[src/rtl/tl_sensor_cond_if.sv]
// Detector and light bundle between the sensor front end
// and the left-turn traffic-light controller.
interface tl_sensor_cond_if;
    logic       sa_raw;
    logic       sb_raw;
    logic       sal_raw;
    logic       sbl_raw;
    logic [1:0] La;
    logic [1:0] Lb;
    logic       Ta;
    logic       Tb;
    logic       Tal;
    logic       Tbl;

    modport master (
        output sa_raw, sb_raw, sal_raw, sbl_raw,
        output La, Lb,
        input  Ta, Tb, Tal, Tbl
    );

    modport slave (
        input  sa_raw, sb_raw, sal_raw, sbl_raw,
        input  La, Lb,
        output Ta, Tb, Tal, Tbl
    );
endinterface

[src/rtl/tl_sensor_cond.sv]
// Synchronizes and debounces the four vehicle detectors and
// holds left-turn requests until the matching arrow is shown.
module tl_sensor_cond #(
    parameter int DEB_CYCLES = 4,
    parameter int CNT_W      = 3
) (
    input logic              clk,
    input logic              reset,
    tl_sensor_cond_if.slave  io
);
    typedef enum logic [1:0] {
        ST_LO,
        CNT_HI,
        ST_HI,
        CNT_LO
    } deb_st_t;

    localparam logic [CNT_W-1:0] CNT_END = CNT_W'(DEB_CYCLES - 1);
    localparam logic [CNT_W-1:0] CNT_ONE = CNT_W'(1);

    // Lane order: 0=sa, 1=sb, 2=sal, 3=sbl
    logic [3:0] raw;
    logic [3:0] s1;
    logic [3:0] s2;
    logic [3:0] stab;
    logic [3:0] rise;
    logic       req_a;
    logic       req_b;

    assign raw = {io.sbl_raw, io.sal_raw, io.sb_raw, io.sa_raw};

    always_ff @(posedge clk) begin
        if (reset) begin
            s1 <= '0;
            s2 <= '0;
        end else begin
            s1 <= raw;
            s2 <= s1;
        end
    end

    for (genvar g = 0; g < 4; g++) begin : g_lane
        deb_st_t          st;
        logic [CNT_W-1:0] cnt;
        logic             lvl;
        logic             done;

        // >= lets DEB_CYCLES=1 leave the count state on the next edge
        assign done    = (cnt >= CNT_END);
        assign rise[g] = (st == CNT_HI) && s2[g] && done;
        assign stab[g] = lvl;

        always_ff @(posedge clk) begin
            if (reset) begin
                st  <= ST_LO;
                cnt <= '0;
                lvl <= 1'b0;
            end else begin
                unique case (st)
                    ST_LO: begin
                        if (s2[g]) begin
                            st  <= CNT_HI;
                            cnt <= CNT_ONE;
                        end
                    end
                    CNT_HI: begin
                        if (!s2[g]) begin
                            st  <= ST_LO;
                            cnt <= '0;
                        end else if (done) begin
                            st  <= ST_HI;
                            cnt <= '0;
                            lvl <= 1'b1;
                        end else begin
                            cnt <= cnt + CNT_ONE;
                        end
                    end
                    ST_HI: begin
                        if (!s2[g]) begin
                            st  <= CNT_LO;
                            cnt <= CNT_ONE;
                        end
                    end
                    CNT_LO: begin
                        if (s2[g]) begin
                            st  <= ST_HI;
                            cnt <= '0;
                        end else if (done) begin
                            st  <= ST_LO;
                            cnt <= '0;
                            lvl <= 1'b0;
                        end else begin
                            cnt <= cnt + CNT_ONE;
                        end
                    end
                endcase
            end
        end
    end

    // An arrow on the same edge as a new press serves that car
    always_ff @(posedge clk) begin
        if (reset) begin
            req_a <= 1'b0;
            req_b <= 1'b0;
        end else begin
            if (io.La == 2'b11)
                req_a <= 1'b0;
            else if (rise[2])
                req_a <= 1'b1;
            if (io.Lb == 2'b11)
                req_b <= 1'b0;
            else if (rise[3])
                req_b <= 1'b1;
        end
    end

    assign io.Ta  = stab[0];
    assign io.Tb  = stab[1];
    assign io.Tal = req_a;
    assign io.Tbl = req_b;
endmodule

[src/flat_wrapper.sv]
// flat-port wrapper written by rule: the top's interface ports become plain ports
module tl_sensor_cond_flat 
#(
    parameter int DEB_CYCLES = 4,
    parameter int CNT_W      = 3
)
  (clk, reset, io_sa_raw, io_sb_raw, io_sal_raw, io_sbl_raw, io_La, io_Lb, io_Ta, io_Tb, io_Tal, io_Tbl);
  tl_sensor_cond_if io_i ();
  input logic clk;
  input logic reset;
  input wire logic [$bits(io_i.sa_raw)-1:0] io_sa_raw;
  input wire logic [$bits(io_i.sb_raw)-1:0] io_sb_raw;
  input wire logic [$bits(io_i.sal_raw)-1:0] io_sal_raw;
  input wire logic [$bits(io_i.sbl_raw)-1:0] io_sbl_raw;
  input wire logic [$bits(io_i.La)-1:0] io_La;
  input wire logic [$bits(io_i.Lb)-1:0] io_Lb;
  output wire logic [$bits(io_i.Ta)-1:0] io_Ta;
  output wire logic [$bits(io_i.Tb)-1:0] io_Tb;
  output wire logic [$bits(io_i.Tal)-1:0] io_Tal;
  output wire logic [$bits(io_i.Tbl)-1:0] io_Tbl;
  assign io_i.sa_raw = io_sa_raw;
  assign io_i.sb_raw = io_sb_raw;
  assign io_i.sal_raw = io_sal_raw;
  assign io_i.sbl_raw = io_sbl_raw;
  assign io_i.La = io_La;
  assign io_i.Lb = io_Lb;
  assign io_Ta = io_i.Ta;
  assign io_Tb = io_i.Tb;
  assign io_Tal = io_i.Tal;
  assign io_Tbl = io_i.Tbl;
  tl_sensor_cond #(.DEB_CYCLES(DEB_CYCLES), .CNT_W(CNT_W)) u_core (.clk(clk), .reset(reset), .io(io_i));
endmodule
[config.mk]
export PLATFORM = asap7
export DESIGN_NAME = tl_sensor_cond_flat
export DESIGN_NICKNAME = d
export VERILOG_FILES = /design/src/rtl/tl_sensor_cond_if.sv /design/src/rtl/tl_sensor_cond.sv /design/src/flat_wrapper.sv
export SDC_FILE = /design/constraint.sdc
export NUM_CORES = 1
export LEC_CHECK = 0
export BUFFER_PORTS_ARGS = -buffer_cell BUFx4_ASAP7_75t_R
export CORE_ASPECT_RATIO = 1.1
export CORE_MARGIN = 2.5
export CORE_UTILIZATION = 40
export CORNER = WC
export DETAILED_ROUTE_END_ITERATION = 12
export GPL_TIMING_DRIVEN = 0
export SLEW_MARGIN = 30
export SYNTH_ARGS = -nofsm -noshare
export SYNTH_HDL_FRONTEND = slang
export SYNTH_SLANG_ARGS = --single-unit
export TNS_END_PERCENT = 5
[constraint.sdc]
# times in ps, capacitances in fF
create_clock -name clk -period 595 [get_ports clk]
set_clock_uncertainty 10 [all_clocks]
set_input_delay 0 -clock clk [delete_from_list [all_inputs] [get_ports clk]]
set_output_delay 0 -clock clk [all_outputs]
set_load 5 [all_outputs]
# Word-level counts from Yosys, hierarchy flattened
# Cells that the tools add are included.
[totals]
wordCells = 144
out_inout_bits = 4
reg_bits = 32
[classes]
add_sub_neg = 4
magnitude_cmp = 4
n_reduce_logical = 22
n_mux = 62
eq_ne = 38
[op_table]
columns = ["operator", "count"]
rows = [
  ["3-bit two-way mux", 20],
  ["2-bit two-way mux", 24],
  ["3-bit one-hot mux with 4 select lines", 4],
  ["2-bit one-hot mux with 4 select lines", 4],
  ["2-bit == test, second input constant", 10],
  ["2-bit by 1-bit inequality test with 1-bit output, second input constant", 10],
  ["4-bit AND reduction", 4],
  ["3-bit by 1-bit adder with 3-bit output, second input constant", 4],
  ["3-bit by 2-bit greater-or-equal comparator with 1-bit output, second input constant", 4],
  ["2-bit inequality test, second input constant", 6],
  ["3-bit by 1-bit inequality test with 1-bit output, second input constant", 4],
  ["3-bit inequality test, second input constant", 4],
  ["5-bit AND reduction", 2],
  ["2-bit by 1-bit == test with 1-bit output, second input constant", 4],
  ["2-bit logical NOT", 4],
  ["1-bit two-way mux", 8],
  ["2-bit AND reduction", 4],
  ["1-bit logical AND", 4],
  ["1-bit one-hot mux with 2 select lines", 2],
  ["2-bit nonzero test", 2],
  ["2-bit OR reduction", 2],
]

# Depth between registers and ports, before layout
# Gate-level depths: netlist of run 1.
[depth]
word_depth = 4
ltp_mapped = 4
depth_no_buf = 3

# Least setup slack after synthesis of run 1
# No wires, ideal clock.
[synth_path]
kind = "reg-to-reg"
startpoint = "register u_core.g_lane[0].cnt[0]"
endpoint = "register u_core.g_lane[0].cnt[1]"
path_slack_ps = 300.0
arrival_ps = 255.0
synth_period_minus_slack_ps = 295.0
path_stages_with_launch = 4
n_path_buf = 0
setup_ps = 30.0
t_required_ps = 555.0
path_cell_list = "DFFHQNx1 XNOR2x2 OR4x1 NAND2x2"
[synth_via]
elab_chain_cells = 4
[synth_lines]
columns = ["element", "line", "text"]
rows = [
  ["start: declaration", "tl_sensor_cond.sv:44", "logic [CNT_W-1:0] cnt;"],
  ["start signal: assignment", "tl_sensor_cond.sv:75", "cnt <= cnt + CNT_ONE;"],
  ["start signal: assignment", "tl_sensor_cond.sv:93", "cnt <= cnt + CNT_ONE;"],
  ["3-bit by 1-bit adder with 3-bit output or 3-bit by 2-bit greater-or-equal comparator with 1-bit output (tied branches)", "tl_sensor_cond.sv:75, tl_sensor_cond.sv:93, tl_sensor_cond.sv:49", ""],
  ["3-bit two-way mux (*)", "tl_sensor_cond.sv:70, tl_sensor_cond.sv:88", ""],
  ["3-bit two-way mux (on tied branches)", "tl_sensor_cond.sv:85, tl_sensor_cond.sv:67", ""],
  ["3-bit one-hot mux with 4 select lines (*)", "tl_sensor_cond.sv:59", "unique case (st)"],
]
# Every way passes the cells marked *; elsewhere a longest branch is shown, timed or not.
# A chain may end at the register's enable or synchronous reset.

# Worst setup path after layout of run 1
[layout_path]
startpoint = "register u_core.g_lane[2].cnt[0]"
endpoint = "register u_core.req_a (netlist: u_core.io.Tal)"
[layout_via]
elab_chain_cells = 2
[layout_lines]
columns = ["element", "line", "text"]
rows = [
  ["start: declaration", "tl_sensor_cond.sv:44", ""],
  ["start signal: assignment", "tl_sensor_cond.sv:75", ""],
  ["start signal: assignment", "tl_sensor_cond.sv:93", ""],
  ["3-bit by 2-bit greater-or-equal comparator with 1-bit output", "tl_sensor_cond.sv:49", "assign done = (cnt >= CNT_END);"],
  ["1-bit logical AND", "tl_sensor_cond.sv:50", "assign rise[g] = (st == CNT_HI) && s2[g] && done;"],
  ["end signal: assignment", "tl_sensor_cond.sv:104", "req_a <= 1'b0;"],
  ["end signal: assignment", "tl_sensor_cond.sv:108", "req_a <= 1'b0;"],
  ["end signal: assignment", "tl_sensor_cond.sv:110", "req_a <= 1'b1;"],
  ["end: declaration", "tl_sensor_cond.sv:27", "logic req_a;"],
]
# No other way between the ends.

==> summary.md, run 1 <==
| Metric | Value |
|---|---|
| Ys async rst share | 0% |
| Combinational power share | 12.8% |
| Synth warnings | 1 |
| Seq/Total Area, Yosys | 46.5% |
| Arr. time, crit path | 390 ps |
| Sw power | 18.0 uW |
| Core area | 42.3 sq um |
| Die width | 11.3 um |
| Worst Setup Path Type | flip-flop to flip-flop |
| Critical Path RT | 652 ps |
| Count leader, synth | DFFHQNx1 |
| Largest net degree at the start of global routing | 16 |
| Worst Reg2Reg Path Length in Cells | 5 |
| # rows | 25 |
| Die area | 135 sq um |
| Wire per inst | 1.31 um |
| Setup slack at placement | 290 ps |
| Total CTS buffers | 3 |
| Vias per std cell | 5.22 |
| Final core utilization | 53.6% |
| Total number of vias | 1139 |
| # resized after CTS | 0 |
| Total negative slack | 0 ps |
| Remaining DRCs | 0 |
| Initial DRC Count | 25 |
| Syn avg cell area | 0.142 sq um |
| Sink Count | 28 |
| Fin crit period | 333 ps |
| Ys flop type | DFFHQNx1 |
| Syn Nets | 134 |
| Drt first pass iters | 2 |
| M2 wire length | 108 um |
| CTS clock-pin slew for the worst setup and hold paths | 72 ps |
| Setup bufs post-CTS | 0 |
| Gr ovfl total | 0 |
| First-pass GRT wire length | 481 um |
| Startpoint Class | flip-flop |
| Hold Crit Class | input pin to flip-flop |
| Sw Ratio | 23.7% |
| Port Buf Inserts | 13 |
| Leak | 0.282 uW |
| Final setup viols | 0 |
| Routed Antenna Nets | 0 |
| Fin nets | 179 |
| Distinct cells, synth | 22 |
| Hold Vio Cnt, Final | 0 |
| Fin. max-slew vios | 0 |
| DIE HEIGHT | 12.0 um |
| Final Worst Setup Slack | 262 ps |
| Clock Tree Root | BUFx2 |
| Post-Syn Area | 17.6 sq um |
| Max transition margin | 71.3% |
| Post-Route WL | 285 um |
| Min-Delay Startpoint | io_sal_raw |
| Status | completed |
| H-Tree Depth | 1 |
| Max Freq | 3010 MHz |
| Commonest cells post-synth | DFFHQNx1, INVx1, OR4x1 |
| Internal power | 57.6 uW |
| Gate Count Post-Synth | 124 |
| Fillers | 225 |
| Critical R2R Launch | u_core.g_lane[2].cnt[0] |
| Unrepaired setup endpoints after global routing | no |
| Share of cells above drive strength 1 | 45.2% |
| Max-Cap Viols | 0 |
| # IOs | 14 |
| Routability congestion estimate | 0.499 |
| Vias in the first global route | 1140 |
| Final worst path period share | 55.9% |
| Initial core utilization | 41.6% |
| Clock share of power | 25.6% |
| CP startpoint | u_core.g_lane[2].cnt[0] |
| Yosys reg bits | 28 |
| Synth area leader | DFFHQNx1 |
| CTS Buffer Depth | 2 |
| Diode count | 0 |
| VDD IR max | 0.000684 V |
| Sequential cell fraction of total power | 61.6% |
| Largest cells by area after synthesis | DFFHQNx1, OR4x1, XNOR2x2 |
| Cell depth of the worst min-delay path | 5 |
| Worst-Margin Slew | 91.8 ps |
| Yosys top cell area share | 46.5% |
| Worst Setup End Kind | flip-flop |
| P per Cell Area | 3350 nW/um^2 |
| Worst-skew pair later-pin latency | 77 ps |
| M4 WL post-DR | 28 um |
| M3 wire len | 141 um |
| Layout area overhead | 29.0% |
| TritonCTS clock tree | built |
| Total Routing Usage GR | 2.76% |
| CP Max Fanout | 4 |
| Hpwl dp | 203 um |
-- sequential cells by signal, indices dropped and copies added, names as in the netlist --
name	count
u_core.io.Tb	1
u_core.io.Tal	1
u_core.g_lane.cnt	8
u_core.s2	4
u_core.g_lane.st	8
u_core.io.Tbl	1
u_core.s1	4
u_core.io.Ta	1
-- placed cells by master, fill, tap and decap left out, drive strengths merged, types with 2 or more instances in the layout --
master  count
DFFHQN     28
AND3        4
NOR2        4
XNOR2       7
XOR2        4
NAND2       8
AOI221      2
AOI21       4
OR3         6
NOR3        2
OA211       6
INV        17
AO21        6
OR4        10
AND2        4
BUF        53
-- kinds of logic (layout without fill, tap and decap cells) --
group / after synthesis / in the layout / synth area share, %
DFF: 28 / 28 / 46.5
xor gates and xnor gates: 11 / 11 / 10.1
buffers and inverters: 26 / 70 / 8.13
and+or+nand+nor: 41 / 41 / 23.3
AOI/OAI and AO/OA: 18 / 18 / 12.0
-- per-layer routing --
metal	part of all wire [%]	GRT usage, %	up-vias
M1	-	-	496
M6	0	0	0
M7	0	0	-
M3	49	5.68	29
M4	9.8	1.69	8
M2	38	5.13	606
M5	2.8	0.929	0
-- power groups by stage --
stage / combinational, uW / sequential [uW] / clock, uW
after floorplan: 5.48 / 48.3 / 0
after global placement: 7.69 / 48.5 / 0
after detailed placement: 7.77 / 48.5 / 0
after CTS: 9.58 / 46.7 / 19.8
after global routing: 10.2 / 46.9 / 21.2
final: 9.73 / 46.7 / 19.4
-- worst paths after layout --
check / to / slack, ps
max: u_core.io.Tal / 262
min: u_core.s1[2] / 19
max reg2reg: u_core.io.Tal / 262
min reg2reg: u_core.s2[2] / 56
-- what timing repair did --
action	4_1_cts	5_1_grt
setup endpoints to repair	0	0
hold buffers	24	3
endpoints found under the hold margin	10	2
-- area by class of cell --
cell class / instances / area (sq um) / share of cell area (%)
Timing Repair Buffer: 40 / 3.30 / 14.5
Buffer: 9 / 0.685 / 3.02
Inverter: 17 / 0.744 / 3.28
Clock buffer: 4 / 0.335 / 1.48
Tap cell: 50 / 1.46 / 6.44
Sequential cell: 28 / 8.16 / 36.0
Multi-Input combinational cell: 70 / 7.98 / 35.2
-- through the flow --
stage	hold slack, ps	instance area (sq um)	total power (uW)	instances
floorplan	-6.26	17.6	53.8	124
global placement	26.4	20.4	56.2	187
detailed placement	26.0	20.4	56.3	187
CTS	1.56	22.4	76.1	215
global route	14.5	22.7	78.3	218
finish	18.6	22.7	75.9	218
-- worst max-delay path, stage by stage (launching register included) --
cell and delay [ps]:
DFFHQNx1 114, OR3x1 67, OR3x1 52, AOI221x1 23, BUFx2 32, BUFx2 24
No activity file was read; power rests on OpenSTA's default activity.
==> run 2: changes to the inputs <==
==> constraint.sdc (replaced) <==
# times in ps, capacitances in fF
create_clock -name clk -period 320 [get_ports clk]
set_clock_uncertainty 10 [all_clocks]
set_input_delay 0 -clock clk [delete_from_list [all_inputs] [get_ports clk]]
set_output_delay 0 -clock clk [all_outputs]
set_load 5 [all_outputs]
==> run 2 against run 1 <==
Combinational power grew 93%. Sequential cell count is the same. Fmax grew 7.2%. Core utilization grew 0.52 points. Total power grew 87%. Sequential share of layout area shrank 0.34 points. Final cell count grew 1.4%. Global-route usage is essentially flat. Sequential power grew 86%. Setup slack lost 250 ps. Non-clock buffer count grew 3. Routed wire length grew 0.70%. Critical path type unchanged. Critical endpoint is now u_core.g_lane[0].cnt[1]. Largest cell class unchanged.
==> summary.md, run 2 (synthesis gave the netlist of run 1 again) <==
| Metric | Value |
|---|---|
| Crit path buf inv count | 0 (-2) |
| Critical Path RT | 374 ps (-278 ps) |
| GRT Max-Usage Layer | M3 |
| Sink Count | 28 (unchanged) |
| Crit-path cells | XNOR2x2, OR4x1, NAND2x2 |
| Initial DRC Count | 29 (+16%) |
| DIE HEIGHT | 12.0 um (unchanged) |
| VDD IR max | 0.00142 V (+110%) |
| Die width | 11.3 um (unchanged) |
| CTS Buffer Depth | 2 (unchanged) |
| Hpwl dp | 203 um (unchanged) |
| Startpoint Class | flip-flop |
| Vias in the first global route | 1146 (+0.53%) |
| CTS clock-pin slew for the worst setup and hold paths | 73 ps (about the same) |
| CP Max Fanout | 6 (+2) |
| Worst Setup Path Type | flip-flop to flip-flop |
| Remaining DRCs | 0 (unchanged) |
| Total negative slack | 0 ps (unchanged) |
| Hold WS | 19.1 ps (+0.497 ps) |
| Worst-Margin Slew | 91.8 ps (+0.00780 ps) |
| Max transition margin | 71.3% (about the same) |
| First-pass GRT wire length | 486 um (+1.0%) |
| Routed Antenna Nets | 0 (unchanged) |
| M4 Resource Use GR | 1.72% (+0.030 points) |
| Total CTS buffers | 3 (unchanged) |
| # IOs | 14 (unchanged) |
| Layout area overhead | 30.2% |
| Die area | 135 sq um (unchanged) |
| Final worst path period share | 97.0% (+41 points) |
| Largest net degree at the start of global routing | 16 (unchanged) |
| M3 usage | 5.77% (+0.092 points) |
| Total power | 142 uW (+87%) |
| Max incr delay on CP | 126 ps (+12 ps) |
| H-Tree Depth | 1 (unchanged) |
| Final setup viols | 0 (unchanged) |
| # rows | 25 (unchanged) |
| Worst-skew pair later-pin latency | 77 ps (about the same) |
| Commonest non-fill, non-tap cell in the layout | BUFx2 |
| Arr. time, crit path | 364 ps (-25 ps) |
| Leak | 0.283 uW (+0.31%) |
| Vias per std cell | 5.23 (about the same) |
| Final Worst Setup Slack | 9.61 ps (-253 ps) |
| Diode count | 0 (unchanged) |
| Hold Vio Cnt, Final | 0 (unchanged) |
| Fin. max-slew vios | 0 (unchanged) |
| Hold Crit Class | input pin to flip-flop |
| Regs by FF count | u_core.g_lane.cnt x8, u_core.g_lane.st x8 |
| Gr ovfl total | 0 (unchanged) |
| Post-Route WL | 287 um (+0.70%) |
| CP delay by family, top | flip-flops |
| Total number of vias | 1155 (+1.4%) |
| Fin nets | 182 (+1.7%) |
| Fillers | 217 (-3.6%) |
| Share of cells above drive strength 1 | 46.2% (+0.96 points) |
| Setup slack at placement | 15.0 ps (-275 ps) |
| Drt first pass iters | 3 (+1) |
| Routability congestion estimate | 0.499 (unchanged) |
| Max-Cap Viols | 0 (unchanged) |
| P per Cell Area | 6190 nW/um^2 (+85%) |
| Wire per inst | 1.30 um (-0.67%) |
| Initial core utilization | 41.6% (unchanged) |
| Clock Tree Root | BUFx2 |
| M2 GRT Util | 5.18% (+0.053 points) |
| Port Buf Inserts | 13 (unchanged) |
| Core area | 42.3 sq um (unchanged) |
| Worst Setup End Kind | flip-flop |
| Most frequent cells in the layout | BUFx2, DFFHQNx1, INVx1, BUFx4, OR4x1 |
| Max Freq | 3220 MHz (+7.2%) |
| Unrepaired setup endpoints after global routing | no |
| Total Routing Usage GR | 2.79% (+0.037 points) |
| Final core utilization | 54.1% (+0.52 points) |
| Status | completed |
| TritonCTS clock tree | built |
| Crit path max-delay cell type | DFFHQNx1 |
| Fin crit period | 310 ps (-22.3 ps) |
[run 2: through the flow]
step / cell area (sq um) / std cells
after floorplan: 17.6 / 124
after global placement: 20.4 / 187
after detailed placement: 20.4 / 187
after CTS: 22.4 / 215
after global routing: 22.9 / 221
final: 22.9 / 221
[run 2: final cells by class]
type / count / area, sq um / area share [%]
flip-flops and latches: 28 / 8.16 / 35.7
plain buffers: 9 / 0.685 / 3.00
clock buffers: 4 / 0.335 / 1.47
inverters: 17 / 0.744 / 3.25
repair buffers: 43 / 3.51 / 15.4
well taps: 50 / 1.46 / 6.37
multi-input cells: 70 / 7.98 / 34.9
[run 2: final timing paths]
path | cells after the start | start | slack, ps | endpoint
max | 3 | u_core.g_lane[0].cnt[0] | 10 | u_core.g_lane[0].cnt[1]
min | 5 | io_sbl_raw | 19 | u_core.s1[3]
max reg2reg | 3 | u_core.g_lane[0].cnt[0] | 10 | u_core.g_lane[0].cnt[1]
min reg2reg | 1 | u_core.s1[2] | 55 | u_core.s2[2]
[run 2: repair_timing]
item | in CTS | in global routing
setup endpoints to repair | 0 | 1
hold buffers | 24 | 4
resized for setup | 0 | 0
setup buffers | 0 | 2
endpoints found under the hold margin | 10 | 3
[run 2: report_power, final]
group / switching [uW] / internal (uW) / total, uW
clock: 24.1 / 12.0 / 36.1
combinational: 6.91 / 11.7 / 18.8
sequential: 2.69 / 84.0 / 86.7
total: 33.7 / 108 / 142
[run 2: routing by layer]
layer | routed length (um) | vias to the layer above
M4 | 30 | 8
M6 | 0 | 0
M3 | 142 | 27
M1 | - | 502
M2 | 106 | 618
M5 | 8 | 0
M7 | 0 | -
[run 2: tightest hold or removal path, stage by stage]
cell and delay, ps:
BUFx2 23, BUFx4 37, BUFx2 28, AND2x2 27, BUFx2 27
==> run 3: changes to the inputs <==
--- a/config.mk
+++ b/config.mk
@@ -8,10 +8,11 @@
 export BUFFER_PORTS_ARGS = -buffer_cell BUFx4_ASAP7_75t_R
 export CORE_ASPECT_RATIO = 1.1
 export CORE_MARGIN = 2.5
-export CORE_UTILIZATION = 40
+export CORE_UTILIZATION = 55
 export CORNER = WC
 export DETAILED_ROUTE_END_ITERATION = 12
 export GPL_TIMING_DRIVEN = 0
+export PLACE_DENSITY = 0.77
 export SLEW_MARGIN = 30
 export SYNTH_ARGS = -nofsm -noshare
 export SYNTH_HDL_FRONTEND = slang
==> run 3 against run 2 <==
Via count down 1.3%. Highest routed layer unchanged. Largest power group unchanged. Sequential cell count unchanged. Global-route usage up 0.30 points. Die area down 16%. Setup slack better by 1.8 ps.
==> summary.md, run 3 (synthesis gave the netlist of run 1 again) <==
| Metric | Value |
|---|---|
| Post-Route WL | 279 um (-2.8%) |
| Worst Setup Path Type | flip-flop to flip-flop |
| Remaining DRCs | 0 (unchanged) |
| H-Tree Depth | 1 (unchanged) |
| Share of cells above drive strength 1 | 43.9% (-2.3 points) |
| Total Routing Usage GR | 3.10% (+0.30 points) |
| M4 WL post-DR | 24 um (-20%) |
| Worst flop-to-flop path endpoint | u_core.g_lane[0].cnt[1] |
| End of the worst hold path | u_core.io.Tal |
| Worst Setup End Kind | flip-flop |
| TritonCTS clock tree | built |
| P per Cell Area | 6070 nW/um^2 (-2.0%) |
| Total number of vias | 1140 (-1.3%) |
| Critical R2R Launch | u_core.g_lane[0].cnt[0] |
| Core area | 30.3 sq um (-28%) |
| Die area | 114 sq um (-16%) |
| Arr. time, crit path | 360 ps (-5 ps) |
| CP Max Fanout | 6 (unchanged) |
| Gr ovfl total | 0 (unchanged) |
| DIE HEIGHT | 10.9 um (-8.6%) |
| Total CTS buffers | 3 (unchanged) |
| Max Freq | 3240 MHz (+0.60%) |
| Max-Cap Viols | 0 (unchanged) |
| Reg2reg setup slack | 11 ps (+2 ps) |
| Initial core utilization | 58.0% (+16 points) |
| Fillers | 150 (-31%) |
| Diode count | 0 (unchanged) |
| Commonest non-fill, non-tap cell in the layout | BUFx2 |
| Fin crit period | 309 ps (-1.84 ps) |
| M3 wire len | 137 um (-3.5%) |
| Status | completed |
| Worst-Margin Slew | 91.4 ps (-0.362 ps) |
| Drt first pass iters | 2 (-1) |
| Cell depth of the worst min-delay path | 5 (unchanged) |
| Final worst path period share | 96.4% (-0.57 points) |
| Largest net degree at the start of global routing | 15 (-1) |
| First-pass GRT wire length | 470 um (-3.3%) |
| # IOs | 14 (unchanged) |
| Highest routed metal layer | M5 |
| Max transition margin | 71.4% (+0.11 points) |
| CTS Buffer Depth | 2 (unchanged) |
| Initial DRC Count | 19 (-34%) |
| Startpoint Class | flip-flop |
| Sink Count | 28 (unchanged) |
| Total negative slack | 0 ps (unchanged) |
| Port Buf Inserts | 13 (unchanged) |
| CTS clock-pin slew for the worst setup and hold paths | 66 ps (-6 ps) |
| Hpwl dp | 203 um (unchanged) |
| Vias in the first global route | 1108 (-3.3%) |
| Most frequent cells in the layout | BUFx2, DFFHQNx1, INVx1, BUFx4, OR4x1 |
| Worst Reg2Reg Path Length in Cells | 3 (unchanged) |
| Vias per std cell | 5.53 (+5.9%) |
| Hold Vio Cnt, Final | 0 (unchanged) |
| Wire per inst | 1.35 um (+4.3%) |
| VDD IR max | 0.00388 V (+170%) |
| Layout area overhead | 25.7% |
| Worst-skew pair later-pin latency | 75 ps (-2 ps) |
| Regs by FF count | u_core.g_lane.cnt x8, u_core.g_lane.st x8 |
| Fin. max-slew vios | 0 (unchanged) |
| # rows | 21 (-16%) |
| Total power | 134 uW (-5.3%) |
| M2 wire length | 109 um (+2.8%) |
| Unrepaired setup endpoints after global routing | no |
| Routed Antenna Nets | 0 (unchanged) |
| Hold Crit Class | input pin to flip-flop |
| Final setup viols | 0 (unchanged) |
| Leak | 0.275 uW (-2.7%) |
| Die width | 10.4 um (-8.2%) |
| Critical Path RT | 371 ps (-3 ps) |
| Clock Tree Root | BUFx2 |
| Fin nets | 176 (-3.3%) |
| Min-Delay Startpoint | io_La[1] |
| Routability congestion estimate | 0.444 (-11%) |
[run 3: area by class of cell]
cell class	instances	area, sq um	area share, %
Clock buffer	3	0.219	0.990
Timing Repair Buffer	37	3.08	13.9
Sequential cell	28	8.16	37.0
Inverter	17	0.744	3.37
Buffer	9	0.685	3.10
Tap cell	42	1.22	5.54
Multi-Input combinational cell	70	7.98	36.1
[run 3: routing by layer]
layer	global-route usage, %	vias to the layer above
M1	-	489
M2	6.41	601
M3	5.87	42
M4	1.60	8
M5	1.23	0
M6	0	0
M7	0	-
[run 3: worst max path at each step]
stage,start,to,slack (ps),depth (start not counted)
after CTS,u_core.g_lane[3].cnt[1],u_core.io.Tbl,10,4
final,u_core.g_lane[0].cnt[0],u_core.g_lane[0].cnt[1],11,3
after global placement,u_core.g_lane[0].cnt[0],u_core.g_lane[0].cnt[1],18,3
after floorplan,u_core.g_lane[0].cnt[0],u_core.g_lane[0].cnt[1],25,3
after detailed placement,u_core.g_lane[1].cnt[0],u_core.g_lane[1].cnt[1],17,3
after global routing,u_core.g_lane[3].st[0],u_core.io.Tbl,0.1,4
[run 3: where the power goes]
group	internal (uW)	switching (uW)	leakage, uW	total (uW)
Combinational	10.8	6.50	0.199	17.5
Clock	7.64	22.1	0.00283	29.7
Sequential	83.9	2.86	0.0738	86.9
[run 3: critical path: stages (launching register included)]
cell,delay [ps]
DFFHQNx1,124
XNOR2x2,69
OR4x1,68
NAND2x2,22
[run 3: stage by stage]
stage	setup WS [ps]	utilization (%)	cell area [sq um]	hold slack, ps	instances
finish	11.4	72.9	22.1	5.89	206
global route	0.0955	72.9	22.1	3.52	206
CTS	10.4	72.6	22.0	4.32	205
detailed placement	17.2	66.4	20.1	25.7	179
global placement	18.1	66.4	20.1	25.3	179
floorplan	25.0	-	17.6	-6.26	124
[run 3: what timing repair did]
action,CTS,global route
hold buffers,23,0
setup buffers,0,1
resized for setup,0,0
endpoints found under the setup margin,0,1
endpoints found under the hold margin,10,0
